[config.mk]
export PLATFORM = asap7
export DESIGN_NAME = cpu_sequencer
export DESIGN_NICKNAME = d
export VERILOG_FILES = /design/src/rtl/cpu_sequencer.sv
export SDC_FILE = /design/constraint.sdc
export NUM_CORES = 1
export LEC_CHECK = 0
export BUFFER_PORTS_ARGS = -buffer_cell BUFx2_ASAP7_75t_R
export CAP_MARGIN = 0
export CORE_MARGIN = 1
export CORE_UTILIZATION = 45
export CORNER = BC
export CTS_CLUSTER_SIZE = 20
export DETAILED_ROUTE_END_ITERATION = 12
export HOLD_SLACK_MARGIN = 6.0
export PLACE_DENSITY = 0.72
export SYNTH_ARGS = -nofsm -noshare
export SYNTH_HDL_FRONTEND = slang
export SYNTH_SLANG_ARGS = --single-unit
[constraint.sdc]
# times in ps, capacitances in fF
create_clock -name clk -period 400 [get_ports clk]
set_input_delay 20 -clock clk [delete_from_list [all_inputs] [get_ports clk]]
set_output_delay 20 -clock clk [all_outputs]
set_load 5 [all_outputs]
[src/rtl/cpu_sequencer.sv]
// Load-and-run controller: streams a program image into the core's program memory,
// then releases the core's reset for a requested cycle count. Optional macro: CPU_SEQ_CHECKSUM_EN.
module cpu_sequencer #(
   parameter int ADDWIDTH = 7,
   parameter int CYCWIDTH = 16
) (
   input  logic                clk,
   input  logic                rst,
   input  logic                load_start,
   input  logic [ADDWIDTH:0]   load_len,
   input  logic [7:0]          byte_in,
   input  logic                byte_valid,
   output logic                byte_ready,
   input  logic                run_start,
   input  logic [CYCWIDTH-1:0] run_cycles,
   input  logic                abort,
   output logic                pm_wr_en,
   output logic [ADDWIDTH-1:0] pm_addr,
   output logic [7:0]          pm_wr_data,
   output logic                cpu_rst,
   output logic [1:0]          state,
   output logic                done,
   output logic [CYCWIDTH-1:0] cycles_run,
   output logic                err
);

   typedef enum logic [1:0] {IDLE = 2'd0, LOAD = 2'd1, RUN = 2'd2, DONE = 2'd3} seqState_t;

   localparam logic [ADDWIDTH:0]   CAPACITY = {1'b1, {ADDWIDTH{1'b0}}};
   localparam logic [ADDWIDTH:0]   IDX_ONE  = {{ADDWIDTH{1'b0}}, 1'b1};
   localparam logic [CYCWIDTH-1:0] CYC_ONE  = {{(CYCWIDTH-1){1'b0}}, 1'b1};

   seqState_t           state_q, state_d;
   logic [ADDWIDTH:0]   len_q, len_d;
   logic [ADDWIDTH:0]   idx_q, idx_d;
   logic [ADDWIDTH:0]   idxNext;
   logic                wrEn_q, wrEn_d;
   logic [ADDWIDTH-1:0] addr_q, addr_d;
   logic [7:0]          data_q, data_d;
   logic                cpuRst_q, cpuRst_d;
   logic [CYCWIDTH-1:0] cycles_q, cycles_d;
   logic [CYCWIDTH-1:0] target_q, target_d;
   logic                runBlocked;

`ifdef CPU_SEQ_CHECKSUM_EN
   logic                err_q, err_d;
   logic [7:0]          sum_q, sum_d;

   always_ff @(posedge clk) begin
      if (rst) begin
         err_q <= 1'b0;
         sum_q <= '0;
      end else begin
         err_q <= err_d;
         sum_q <= sum_d;
      end
   end

   assign runBlocked = err_q;
`else
   assign runBlocked = 1'b0;
`endif

   // State register and all datapath registers.
   always_ff @(posedge clk) begin
      if (rst) begin
         state_q  <= IDLE;
         len_q    <= '0;
         idx_q    <= '0;
         wrEn_q   <= 1'b0;
         addr_q   <= '0;
         data_q   <= '0;
         cpuRst_q <= 1'b1;
         cycles_q <= '0;
         target_q <= '0;
      end else begin
         state_q  <= state_d;
         len_q    <= len_d;
         idx_q    <= idx_d;
         wrEn_q   <= wrEn_d;
         addr_q   <= addr_d;
         data_q   <= data_d;
         cpuRst_q <= cpuRst_d;
         cycles_q <= cycles_d;
         target_q <= target_d;
      end
   end

   // Next-state logic; abort outranks byte acceptance and run completion.
   always_comb begin
      state_d  = state_q;
      len_d    = len_q;
      idx_d    = idx_q;
      wrEn_d   = 1'b0;
      addr_d   = addr_q;
      data_d   = data_q;
      cpuRst_d = cpuRst_q;
      cycles_d = cycles_q;
      target_d = target_q;
      idxNext  = idx_q + IDX_ONE;
`ifdef CPU_SEQ_CHECKSUM_EN
      err_d    = err_q;
      sum_d    = sum_q;
`endif
      unique case (state_q)
         IDLE, DONE: begin
            cpuRst_d = 1'b1;
            if (load_start && (load_len != '0)) begin
               state_d = LOAD;
               len_d   = (load_len > CAPACITY) ? CAPACITY : load_len;
               idx_d   = '0;
`ifdef CPU_SEQ_CHECKSUM_EN
               err_d   = 1'b0;
               sum_d   = '0;
`endif
            end else if (run_start && !runBlocked) begin
               cycles_d = '0;
               if (run_cycles != '0) begin
                  state_d  = RUN;
                  target_d = run_cycles;
                  cpuRst_d = 1'b0;
               end else begin
                  state_d = DONE;
               end
            end
         end
         LOAD: begin
            if (abort) begin
               state_d = IDLE;
            end else if (byte_valid) begin
`ifdef CPU_SEQ_CHECKSUM_EN
               // The byte after the last program byte is the checksum, never written.
               if (idx_q == len_q) begin
                  state_d = IDLE;
                  err_d   = (byte_in != sum_q);
               end else begin
                  wrEn_d = 1'b1;
                  addr_d = idx_q[ADDWIDTH-1:0];
                  data_d = byte_in;
                  idx_d  = idxNext;
                  sum_d  = sum_q + byte_in;
               end
`else
               wrEn_d = 1'b1;
               addr_d = idx_q[ADDWIDTH-1:0];
               data_d = byte_in;
               idx_d  = idxNext;
               if (idxNext == len_q) begin
                  state_d = IDLE;
               end
`endif
            end
         end
         RUN: begin
            if (abort) begin
               state_d  = IDLE;
               cpuRst_d = 1'b1;
            end else begin
               cycles_d = cycles_q + CYC_ONE;
               if (cycles_d == target_q) begin
                  state_d  = DONE;
                  cpuRst_d = 1'b1;
               end
            end
         end
         default: state_d = IDLE;
      endcase
   end

   // Output decode.
   always_comb begin
      state      = state_q;
      byte_ready = (state_q == LOAD);
      done       = (state_q == DONE);
      pm_wr_en   = wrEn_q;
      pm_addr    = addr_q;
      pm_wr_data = data_q;
      cpu_rst    = cpuRst_q;
      cycles_run = cycles_q;
`ifdef CPU_SEQ_CHECKSUM_EN
      err        = err_q;
`else
      err        = 1'b0;
`endif
   end

endmodule

==> reports/results.tsv, run 1 <==
stage	metric	value	unit
outcome	outcome	completed	
clock_tree	Worst-path clk slew	19	ps
sta	Final Cycle Share	75.3	%
cells_and_area	# diodes	0	
clock_tree	CTS H-Tree Depth	3	
critical_path	Req. time, crit path	440	ps
cells_and_area	final core utilization	56.2	%
grt	GR Util M3	16.1	%
sta	FMAX	3320	MHz
critical_path	r2r setup slk	99	ps
critical_path	slowest cell on the critical path	DFFHQNx1	
clock_tree	total CTS buffers	9	
detailed_routing	Starting DRT DRC Count	87	
sta	Slew Limit Fails	0	
die	Die W	13.1	um
grt	largest net degree at the start of global routing	35	
place	Port Buffers	74	
die	total die area	173	um^2
clock_tree	CTS-repair resized insts	0	
grt	GRT overflow	0	
pwr	Sequential Power Share	41.9	%
critical_path	Worst path most repeated cell	AND5x1	
detailed_routing	Antenna Nets Post-Route	0	
detailed_routing	First-pass DRT Iterations	4	
grt	global-route wire length before repair	1850	um
pwr	combinational fraction of design power	30.2	%
critical_path	WP depth	7	
critical_path	WP buf/inv	0	
pwr	Clk network pwr share	27.8	%
critical_path	r2r endpoint	cpu_rst	
detailed_routing	WL/cell	1.78	um
cells_and_area	Area Overhead vs Synth	20.4	%
detailed_routing	DRC Markers	0	
pwr	Leak	0.0436	uW
clock_tree	clk sinks	67	
critical_path	critical path's top delay family	simple AND/OR/NAND/NOR gates	
die	Die H	13.1	um
detailed_routing	DR vias/cell	6.56	
synthesis	Syn Std Cell Area	55.8	um^2
pwr	reported net switching power	225	uW
clock_tree	TritonCTS clock tree	done	
die	num rows	40	
place	dpl hpwl	811	um
synthesis	Synth Instances	451	
critical_path	Max FO, Critical Path	8	
critical_path	critical path cell sequence	OR5x1 -> OR4x2 -> OR4x1 -> XNOR2x1 -> AND5x1 -> AND5x1 -> OA21x2	
synthesis	post-synthesis sequential area ratio	35.0	%
job	max-cap viol count	0	
grt	M2 GRT Util	17.4	%
synthesis	syn_area_per_cell	0.124	um^2
detailed_routing	detailed-route via count	4239	
grt	GR peak layer	M2	
pwr	peak supply drop	0.00677	V
sta	Tightest Pin Transition	110	ps
sta	final clock skew	3.96	ps
sta	Final Critical Period	301	ps
critical_path	Critical Path End	cpu_rst	
critical_path	crit path from	cycles_run[1]	
die	initial core utilization	46.7	%
clock_tree	worst-case clock buffer depth	2	
critical_path	Setup crit start kind	flop	
sta	final number of setup-violating endpoints	0	
sta	RSZ-0062 raised after global routing	false	
grt	Total GRT Usage	8.03	%
min_path	worst hold path type	in -> reg	
cells_and_area	share of cells above drive strength 1	47.0	%
place	GP Congestion	0.532	
synthesis	Unique masters post-synth	31	
sta	Fin Setup TNS	0	ps
critical_path	Setup CP Type	reg -> reg	
critical_path	Worst path max stage delay	57	ps
grt	vias in the first global route	4022	
synthesis	synthesized flop and latch total	67	
die	IO Pins	76	
critical_path	Worst Reg-to-Reg Cells	7	
critical_path	critical path endpoint category	flop	
critical_path	Crit path arrival time	341	ps
pwr	Cell Pwr Density	10900	mW/mm^2
clock_tree	clk root buf	BUFx4	
sta	Max-slew headroom	65.7	%
critical_path	FF-to-FF Start	cycles_run[1]	
pwr	sw frac	30.6	%
clock_tree	Clock Latency Late Sink	48	ps
synthesis	Synth warnings	1	
pwr	Internal Power	509	uW
sta	Final Hold Fails	0	
detailed_routing	total wire length	1150	um
grt	grt M4 use	2.53	%
cells_and_area	Nets	599	
die	core area	120	um^2
synthesis	Net Count, Synth	489	
layer usage:
metal / share of wire [%] / routed length, um
M5: 4.7 / 54
M2: 39 / 447
M3: 50 / 570
M7: 0 / 0
M4: 6.4 / 73
M6: 0 / 0
synthesized netlist by cell type (all sizes together):
cell | number | area, um^2
OR2 | 8 | 0.700
AOI211 | 1 | 0.175
OR3 | 25 | 2.19
AND3 | 22 | 1.92
XOR2 | 6 | 0.962
OAI21 | 5 | 0.583
DFFHQN | 67 | 19.5
NAND2 | 33 | 2.89
TIELO | 1 | 0.0437
AOI221 | 1 | 0.204
AO21 | 27 | 2.36
AO32 | 2 | 0.233
NAND3 | 2 | 0.321
OA211 | 30 | 3.50
AOI21 | 14 | 1.63
OR5 | 5 | 0.583
AND4 | 3 | 0.306
NOR2 | 23 | 2.07
INV | 53 | 2.32
OA21 | 33 | 3.37
AND2 | 10 | 0.875
AND5 | 3 | 0.350
OR4 | 11 | 1.14
BUF | 36 | 2.73
NOR3 | 1 | 0.160
XNOR2 | 29 | 4.69
stage by stage:
stage	setup WS (ps)	total power (uW)	hold WS (ps)	cell area [um^2]	std cells
floorplan	120	500	31.1	55.8	451
global placement	103	525	42.5	61.0	571
detailed placement	101	527	42.6	61.0	571
CTS	103	735	6.17	66.8	640
global route	93.3	754	6.68	67.2	646
finish	98.9	734	8.85	67.2	646
what timing repair did:
action,in CTS,in global routing
hold buffers,53,6
endpoints found under the hold margin,33,6
setup buffers,0,0
worst reg2reg max path, stage by stage, from the launching register on:
cell and delay (ps):
DFFHQNx1 57, OR5x1 54, OR4x2 50, OR4x1 40, XNOR2x1 13, AND5x1 27, AND5x1 33, OA21x2 18
flip-flops by register name, summed over array words and instances (netlist names):
name and count:
pm_wr_data 8, idx_q 8, cpu_rst 1, state 2
cycles_run 16, len_q 8, pm_addr 7, pm_wr_en 1
target_q 16
power groups by stage:
| stage | logic, uW | registers [uW] | clock network, uW |
|---|---|---|---|
| CTS | 221 | 308 | 206 |
| detailed placement | 209 | 317 | 0 |
| global placement | 208 | 317 | 0 |
| finish | 222 | 308 | 204 |
| global route | 232 | 310 | 212 |
| floorplan | 191 | 310 | 0 |
final cells by class:
class / count / area, um^2
Fill cell: 637 / 52.3
Multi-Input combinational cell: 294 / 31.2
Sequential cell: 67 / 19.5
Timing Repair Buffer: 135 / 9.87
Tap cell: 80 / 2.33
Inverter: 53 / 2.32
Clock buffer: 14 / 1.74
Clock inverter: 2 / 0.175
Tie cell: 1 / 0.0437
worst min-delay path by stage:
| stage | start | to | slack [ps] | cells after the start |
|---|---|---|---|---|
| detailed placement | byte_in[3] | pm_wr_data[3] | 43 | 2 |
| floorplan | load_len[7] | len_q[7] | 31 | 1 |
| CTS | run_cycles[12] | target_q[12] | 6 | 3 |
| global route | load_len[0] | len_q[0] | 7 | 4 |
| finish | load_len[0] | len_q[0] | 9 | 4 |
| global placement | byte_in[0] | pm_wr_data[0] | 42 | 2 |
cells in the final DEF (no fill, tap or decap), types with 22 or more instances in the layout:
cell type,n
OA211x2,30
NAND2x1,33
OA21x2,33
XNOR2x2,26
OR3x1,25
BUFx2,135
AO21x1,27
INVx1,53
DFFHQNx1,67
AND3x1,22
NOR2x1,22
kinds of logic after synthesis:
family | Yosys count | share of synthesized area, %
buf+inv | 89 | 9.03
xor+xnor | 35 | 10.1
flops | 67 | 35.0
simple gates | 146 | 24.2
compound gates | 113 | 21.6
other cells | 1 | 0.0783
(Power assumes the default switching activity.)
==> inputs of run 2 (changes only) <==
Settings changed: ABC_AREA set to 1, PLACE_DENSITY 0.72 to 0.71.
Clock period 400 ps to 295 ps, I/O delays scaled along.
==> reports/results.tsv, run 2 <==
stage	metric	value	unit
detailed_routing	WL/cell	1.66	um
pwr	combinational fraction of design power	30.6	%
grt	Total GRT Usage	8.41	%
synthesis	Synth Instances	476	
die	core area	126	um^2
die	num rows	41	
die	initial core utilization	46.5	%
cells_and_area	# diodes	0	
die	Die W	13.4	um
cells_and_area	Nets	660	
pwr	peak supply drop	0.00329	V
cells_and_area	most frequent cells in the layout	BUFx2 (150), INVx1 (79), DFFHQNx1 (67), OA21x2 (45), NAND2x1 (42)	
detailed_routing	DRC Markers	0	
synthesis	Syn Std Cell Area	58.4	um^2
critical_path	critical path endpoint category	flop	
grt	global-route wire length before repair	1950	um
critical_path	Req. time, crit path	334	ps
cells_and_area	commonest non-fill, non-tap cell in the layout	BUFx2	
min_path	worst hold path type	in -> reg	
sta	Final Cycle Share	88.2	%
clock_tree	worst-case clock buffer depth	2	
detailed_routing	Starting DRT DRC Count	48	
critical_path	Max FO, Critical Path	4	
cells_and_area	Multi-input gate area	33.3	um^2
critical_path	Crit path arrival time	299	ps
grt	vias in the first global route	4391	
clock_tree	cts hold-fix bufs	75	
pwr	Sequential Power Share	43.1	%
sta	Final Hold Fails	0	
clock_tree	post-CTS setup buffer count	0	
pwr	Clk network pwr share	26.3	%
detailed_routing	DR vias/cell	6.25	
synthesis	Synth async-reset ratio	0	%
grt	GRT overflow	0	
pwr	reported net switching power	297	uW
synthesis	share of the synthesized area in the top cell type	33.4	%
pwr	Cell Pwr Density	13300	mW/mm^2
synthesis	top post-synthesis cells by area	DFFHQNx1 (33%), OA21x2 (7.9%), NAND2x1 (6.3%)	
synthesis	top_reg_cell synth	DFFHQNx1	
cells_and_area	share of cells above drive strength 1	48.5	%
die	Die H	13.4	um
clock_tree	clk root buf	BUFx4	
synthesis	Synth area leader	DFFHQNx1	
synthesis	synthesized flop and latch total	67	
critical_path	Worst Reg-to-Reg Cells	14	
sta	Final Critical Period	260	ps
pwr	sw frac	31.0	%
detailed_routing	First-pass DRT Iterations	4	
detailed_routing	detailed-route via count	4421	
sta	Tightest Pin Transition	74.3	ps
critical_path	Setup CP Type	reg -> reg	
clock_tree	TritonCTS clock tree	done	
cells_and_area	Reg area	19.5	um^2
synthesis	Synth warnings	1	
cells_and_area	Area Overhead vs Synth	23.5	%
die	total die area	179	um^2
min_path	hold path cells	4	
sta	RSZ-0062 raised after global routing	false	
clock_tree	total CTS buffers	9	
place	dpl hpwl	864	um
sta	Max-slew headroom	76.8	%
outcome	outcome	completed	
sta	FMAX	3840	MHz
sta	final number of setup-violating endpoints	0	
job	max-cap viol count	0	
synthesis	Unique masters post-synth	30	
cells_and_area	Final Cell Area	72.2	um^2
place	Port Buffers	74	
critical_path	Setup crit start kind	flop	
detailed_routing	total wire length	1170	um
clock_tree	Clock Latency Late Sink	46	ps
sta	Slew Limit Fails	0	
pwr	Internal Power	662	uW
sta	Fin Setup TNS	0	ps
sta	final clock skew	2.93	ps
detailed_routing	Antenna Nets Post-Route	0	
grt	largest net degree at the start of global routing	36	
clock_tree	Worst-path clk slew	16	ps
clock_tree	CTS-repair resized insts	0	
clock_tree	CTS H-Tree Depth	3	
synthesis	Net Count, Synth	514	
synthesis	post-synthesis sequential area ratio	33.4	%
pwr	Leak	0.0463	uW
synthesis	top post-synthesis cells by count	INVx1 (79), DFFHQNx1 (67), OA21x2 (45)	
synthesis	syn_area_per_cell	0.123	um^2
place	GP Congestion	0.565	
die	IO Pins	76	
clock_tree	clk sinks	67	
cells_and_area	fillers	630	
place	DP Area	65.1	um^2
synthesis	most common cell in the netlist	INVx1	
-- run 2: changes by cell type in the layout (fill, tap and decap cells not counted), sizes merged, moves of 20 or more --
cell / change
INV: +30
BUF: +20
XNOR2: -24
AND2: +20
AO21: -21
NOR2: +20
OR3: -24
-- run 2: stage by stage --
step / setup WS, ps / hold WS, ps / utilization (%) / cells / power (uW)
after global placement: 37.3 / 28.6 / 51.8 / 618 / 694
after CTS: 35.1 / 7.19 / 57.5 / 707 / 961
after floorplan: 45.6 / 11.1 / - / 476 / 657
after global routing: 23.7 / 6.80 / 57.5 / 707 / 986
after detailed placement: 33.2 / 28.5 / 51.8 / 618 / 696
final: 34.7 / 9.60 / 57.5 / 707 / 959
-- run 2: final timing paths --
kind                            slack (ps)      endpoint           start
worst min-delay path                    10  target_q[10]  run_cycles[10]
worst min register to register          47       cpu_rst         cpu_rst
worst max register to register          35       cpu_rst   cycles_run[5]
worst max-delay path                    35       cpu_rst   cycles_run[5]
-- run 2: final cells by class --
type	count	area share, %
clock buffer	13	2.18
clock inverter	1	0.101
inverter	84	5.21
multi-input combinational	303	46.2
sequential	67	27.1
tap	82	3.31
tie	1	0.0606
timing repair buffer	156	15.9
-- run 2: power groups by stage --
stage / clock network (uW) / logic, uW / registers, uW
after global placement: 0 / 268 / 426
after detailed placement: 0 / 270 / 426
final: 252 / 294 / 413
after CTS: 254 / 294 / 414
after global routing: 264 / 307 / 415
after floorplan: 0 / 238 / 419
-- run 2: critical path, stage by stage (launching register included) --
cell and delay (ps):
DFFHQNx1 50, NOR2x1 26, NAND2x1 27, NOR2x1 21
NAND3x1 23, NOR2x1 13, OAI21x1 11, NAND2x1 8
NAND2x1 11, NOR2x1 12, NAND2x2 13, NAND2x2 9
INVx2 6, OAI21x1 9, NAND2x2 10
-- run 2: cell families (layout without fill, tap and decap cells) --
kind of cell	Yosys count	in the layout	synth area share (%)
xor gates and xnor gates	27	27	7.44
and+or+nand+nor	152	152	25.9
DFF	67	67	33.4
buffers and inverters	105	254	9.46
other	1	1	0.0749
AOI/OAI and AO/OA	124	124	23.7
-- run 2: per-layer routing --
layer | vias to the layer above | track usage (%) | wire (um)
M1 | 1826 | - | -
M2 | 2339 | 16.5 | 425
M3 | 212 | 17.8 | 608
M4 | 44 | 4.03 | 95
M5 | 0 | 2.56 | 44
M6 | 0 | 0 | 0
M7 | - | 0 | 0
==> inputs of run 3 (changes only) <==
Settings changed: ABC_AREA 1 to not set, PLACE_DENSITY 0.71 to 0.72.
==> reports/results.tsv, run 3 (synthesis results as in run 1) <==
stage	metric	value	unit
cells_and_area	Nets	616	
die	IO Pins	76	
clock_tree	Clock Latency Late Sink	48	ps
clock_tree	CTS-repair resized insts	0	
detailed_routing	WL/cell	1.76	um
die	Die W	13.1	um
grt	largest net degree at the start of global routing	34	
pwr	Cell Pwr Density	15300	mW/mm^2
sta	Slew Limit Fails	0	
cells_and_area	commonest non-fill, non-tap cell in the layout	BUFx2	
sta	Final Cycle Share	93.8	%
cells_and_area	# diodes	0	
detailed_routing	Starting DRT DRC Count	57	
detailed_routing	DR vias/cell	6.56	
clock_tree	CTS H-Tree Depth	3	
clock_tree	TritonCTS clock tree	done	
clock_tree	total CTS buffers	9	
critical_path	Crit path arrival time	317	ps
detailed_routing	DRC Markers	0	
sta	FMAX	3610	MHz
critical_path	Worst path most repeated cell	AND5x1	
pwr	peak supply drop	0.00870	V
sta	Max-slew headroom	69.1	%
critical_path	slowest cell on the critical path	OR5x1	
critical_path	r2r setup slk	18	ps
cells_and_area	Area Overhead vs Synth	23.6	%
sta	Fin Setup TNS	0	ps
place	Port Buffers	74	
pwr	Sequential Power Share	39.5	%
grt	Total GRT Usage	8.40	%
detailed_routing	detailed-route via count	4343	
clock_tree	clk root buf	BUFx4	
die	core area	120	um^2
min_path	worst hold path type	in -> reg	
place	dpl hpwl	831	um
critical_path	WP buf/inv	1	
pwr	sw frac	28.9	%
place	GP Congestion	0.511	
grt	global-route wire length before repair	1900	um
sta	final clock skew	3.17	ps
sta	Tightest Pin Transition	98.9	ps
critical_path	Worst path max stage delay	53	ps
cells_and_area	most frequent cells in the layout	BUFx2 (141), DFFHQNx1 (67), INVx1 (53), OA21x2 (33), NAND2x1 (33)	
cells_and_area	fillers	644	
pwr	Internal Power	752	uW
clock_tree	worst-case clock buffer depth	2	
critical_path	Setup crit start kind	flop	
grt	vias in the first global route	4206	
critical_path	Req. time, crit path	335	ps
pwr	reported net switching power	305	uW
pwr	combinational fraction of design power	29.2	%
critical_path	Setup CP Type	reg -> reg	
die	num rows	40	
critical_path	critical path endpoint category	flop	
critical_path	Max FO, Critical Path	8	
job	max-cap viol count	0	
detailed_routing	total wire length	1170	um
critical_path	critical path's top delay family	simple AND/OR/NAND/NOR gates	
sta	Final Critical Period	277	ps
clock_tree	clk sinks	67	
die	initial core utilization	46.7	%
sta	Worst Hold Slack	9.62	ps
pwr	Clk network pwr share	31.4	%
outcome	outcome	completed	
detailed_routing	First-pass DRT Iterations	3	
cells_and_area	final core utilization	57.7	%
pwr	Leak	0.0458	uW
sta	final number of setup-violating endpoints	0	
sta	RSZ-0062 raised after global routing	false	
sta	Final Hold Fails	0	
cells_and_area	share of cells above drive strength 1	48.5	%
die	Die H	13.1	um
critical_path	critical path cell sequence	OR5x1 -> OR4x2 -> BUFx3 -> NOR2x2 -> XNOR2x1 -> AND5x1 -> AND5x1 -> OA21x2	
clock_tree	Worst-path clk slew	16	ps
die	total die area	173	um^2
detailed_routing	Antenna Nets Post-Route	0	
grt	GRT overflow	0	
-- run 3: cell count changes in the layout (fill, tap and decap cells not counted), sizes merged, moves of 20 or more --
cell	before	now
XNOR2	5	29
NOR2	43	23
OR3	1	25
AO21	6	27
INV	85	54
AND2	30	10
-- run 3: final timing paths --
check / endpoint / from / cells past startpoint
setup / recovery: cpu_rst / cycles_run[4] / 8
setup reg to reg: cpu_rst / cycles_run[4] / 8
hold / removal: pm_wr_data[5] / byte_in[5] / 4
hold reg to reg: pm_addr[6] / pm_addr[6] / 2
-- run 3: stage by stage --
stage                     std cells  worst slack (ps)  total power (uW)  instance area, um^2
after floorplan                 451              15.4               678                 55.8
after global placement          580              20.0               716                 61.8
after detailed placement        580              16.9               718                 61.8
after CTS                       662              20.2              1060                 69.0
after global routing            662              12.6              1090                 69.0
final                           662              18.2              1060                 69.0
-- run 3: repair_timing --
| action | 4_1_cts | 5_1_grt |
|---|---|---|
| endpoints found under the hold margin | 36 | 0 |
| setup endpoints to repair | 0 | 0 |
| setup buffers | 0 | 0 |
| hold buffers | 67 | 0 |
-- run 3: metal layers --
| metal | global-route usage [%] | up-vias | wire [um] |
|---|---|---|---|
| M1 | - | 1765 | - |
| M2 | 17.7 | 2313 | 441 |
| M3 | 17.0 | 212 | 589 |
| M4 | 2.96 | 53 | 91 |
| M5 | 3.24 | 0 | 46 |
| M6 | 0 | 0 | 0 |
| M7 | 0 | - | 0 |
-- run 3: worst min-delay path, stage by stage --
cell and delay (ps):
BUFx2 10, BUFx2 12, BUFx2 12, OA211x2 21
-- run 3: power by group through the flow --
stage / sequential [uW] / clock (uW) / combinational [uW]
6_report: 417 / 331 / 309
5_1_grt: 419 / 346 / 321
4_1_cts: 417 / 335 / 309
3_5_place_dp: 430 / 0 / 288
3_3_place_gp: 429 / 0 / 287
2_1_floorplan: 420 / 0 / 258
-- run 3: area by class of cell --
type	count	area, um^2	area share (%)
clock buffer	14	2.26	3.27
tap	80	2.33	3.38
inverter	53	2.32	3.36
clock inverter	1	0.0729	0.106
timing repair buffer	152	11.2	16.3
sequential	67	19.5	28.3
multi-input combinational	294	31.2	45.2
tie	1	0.0437	0.0634
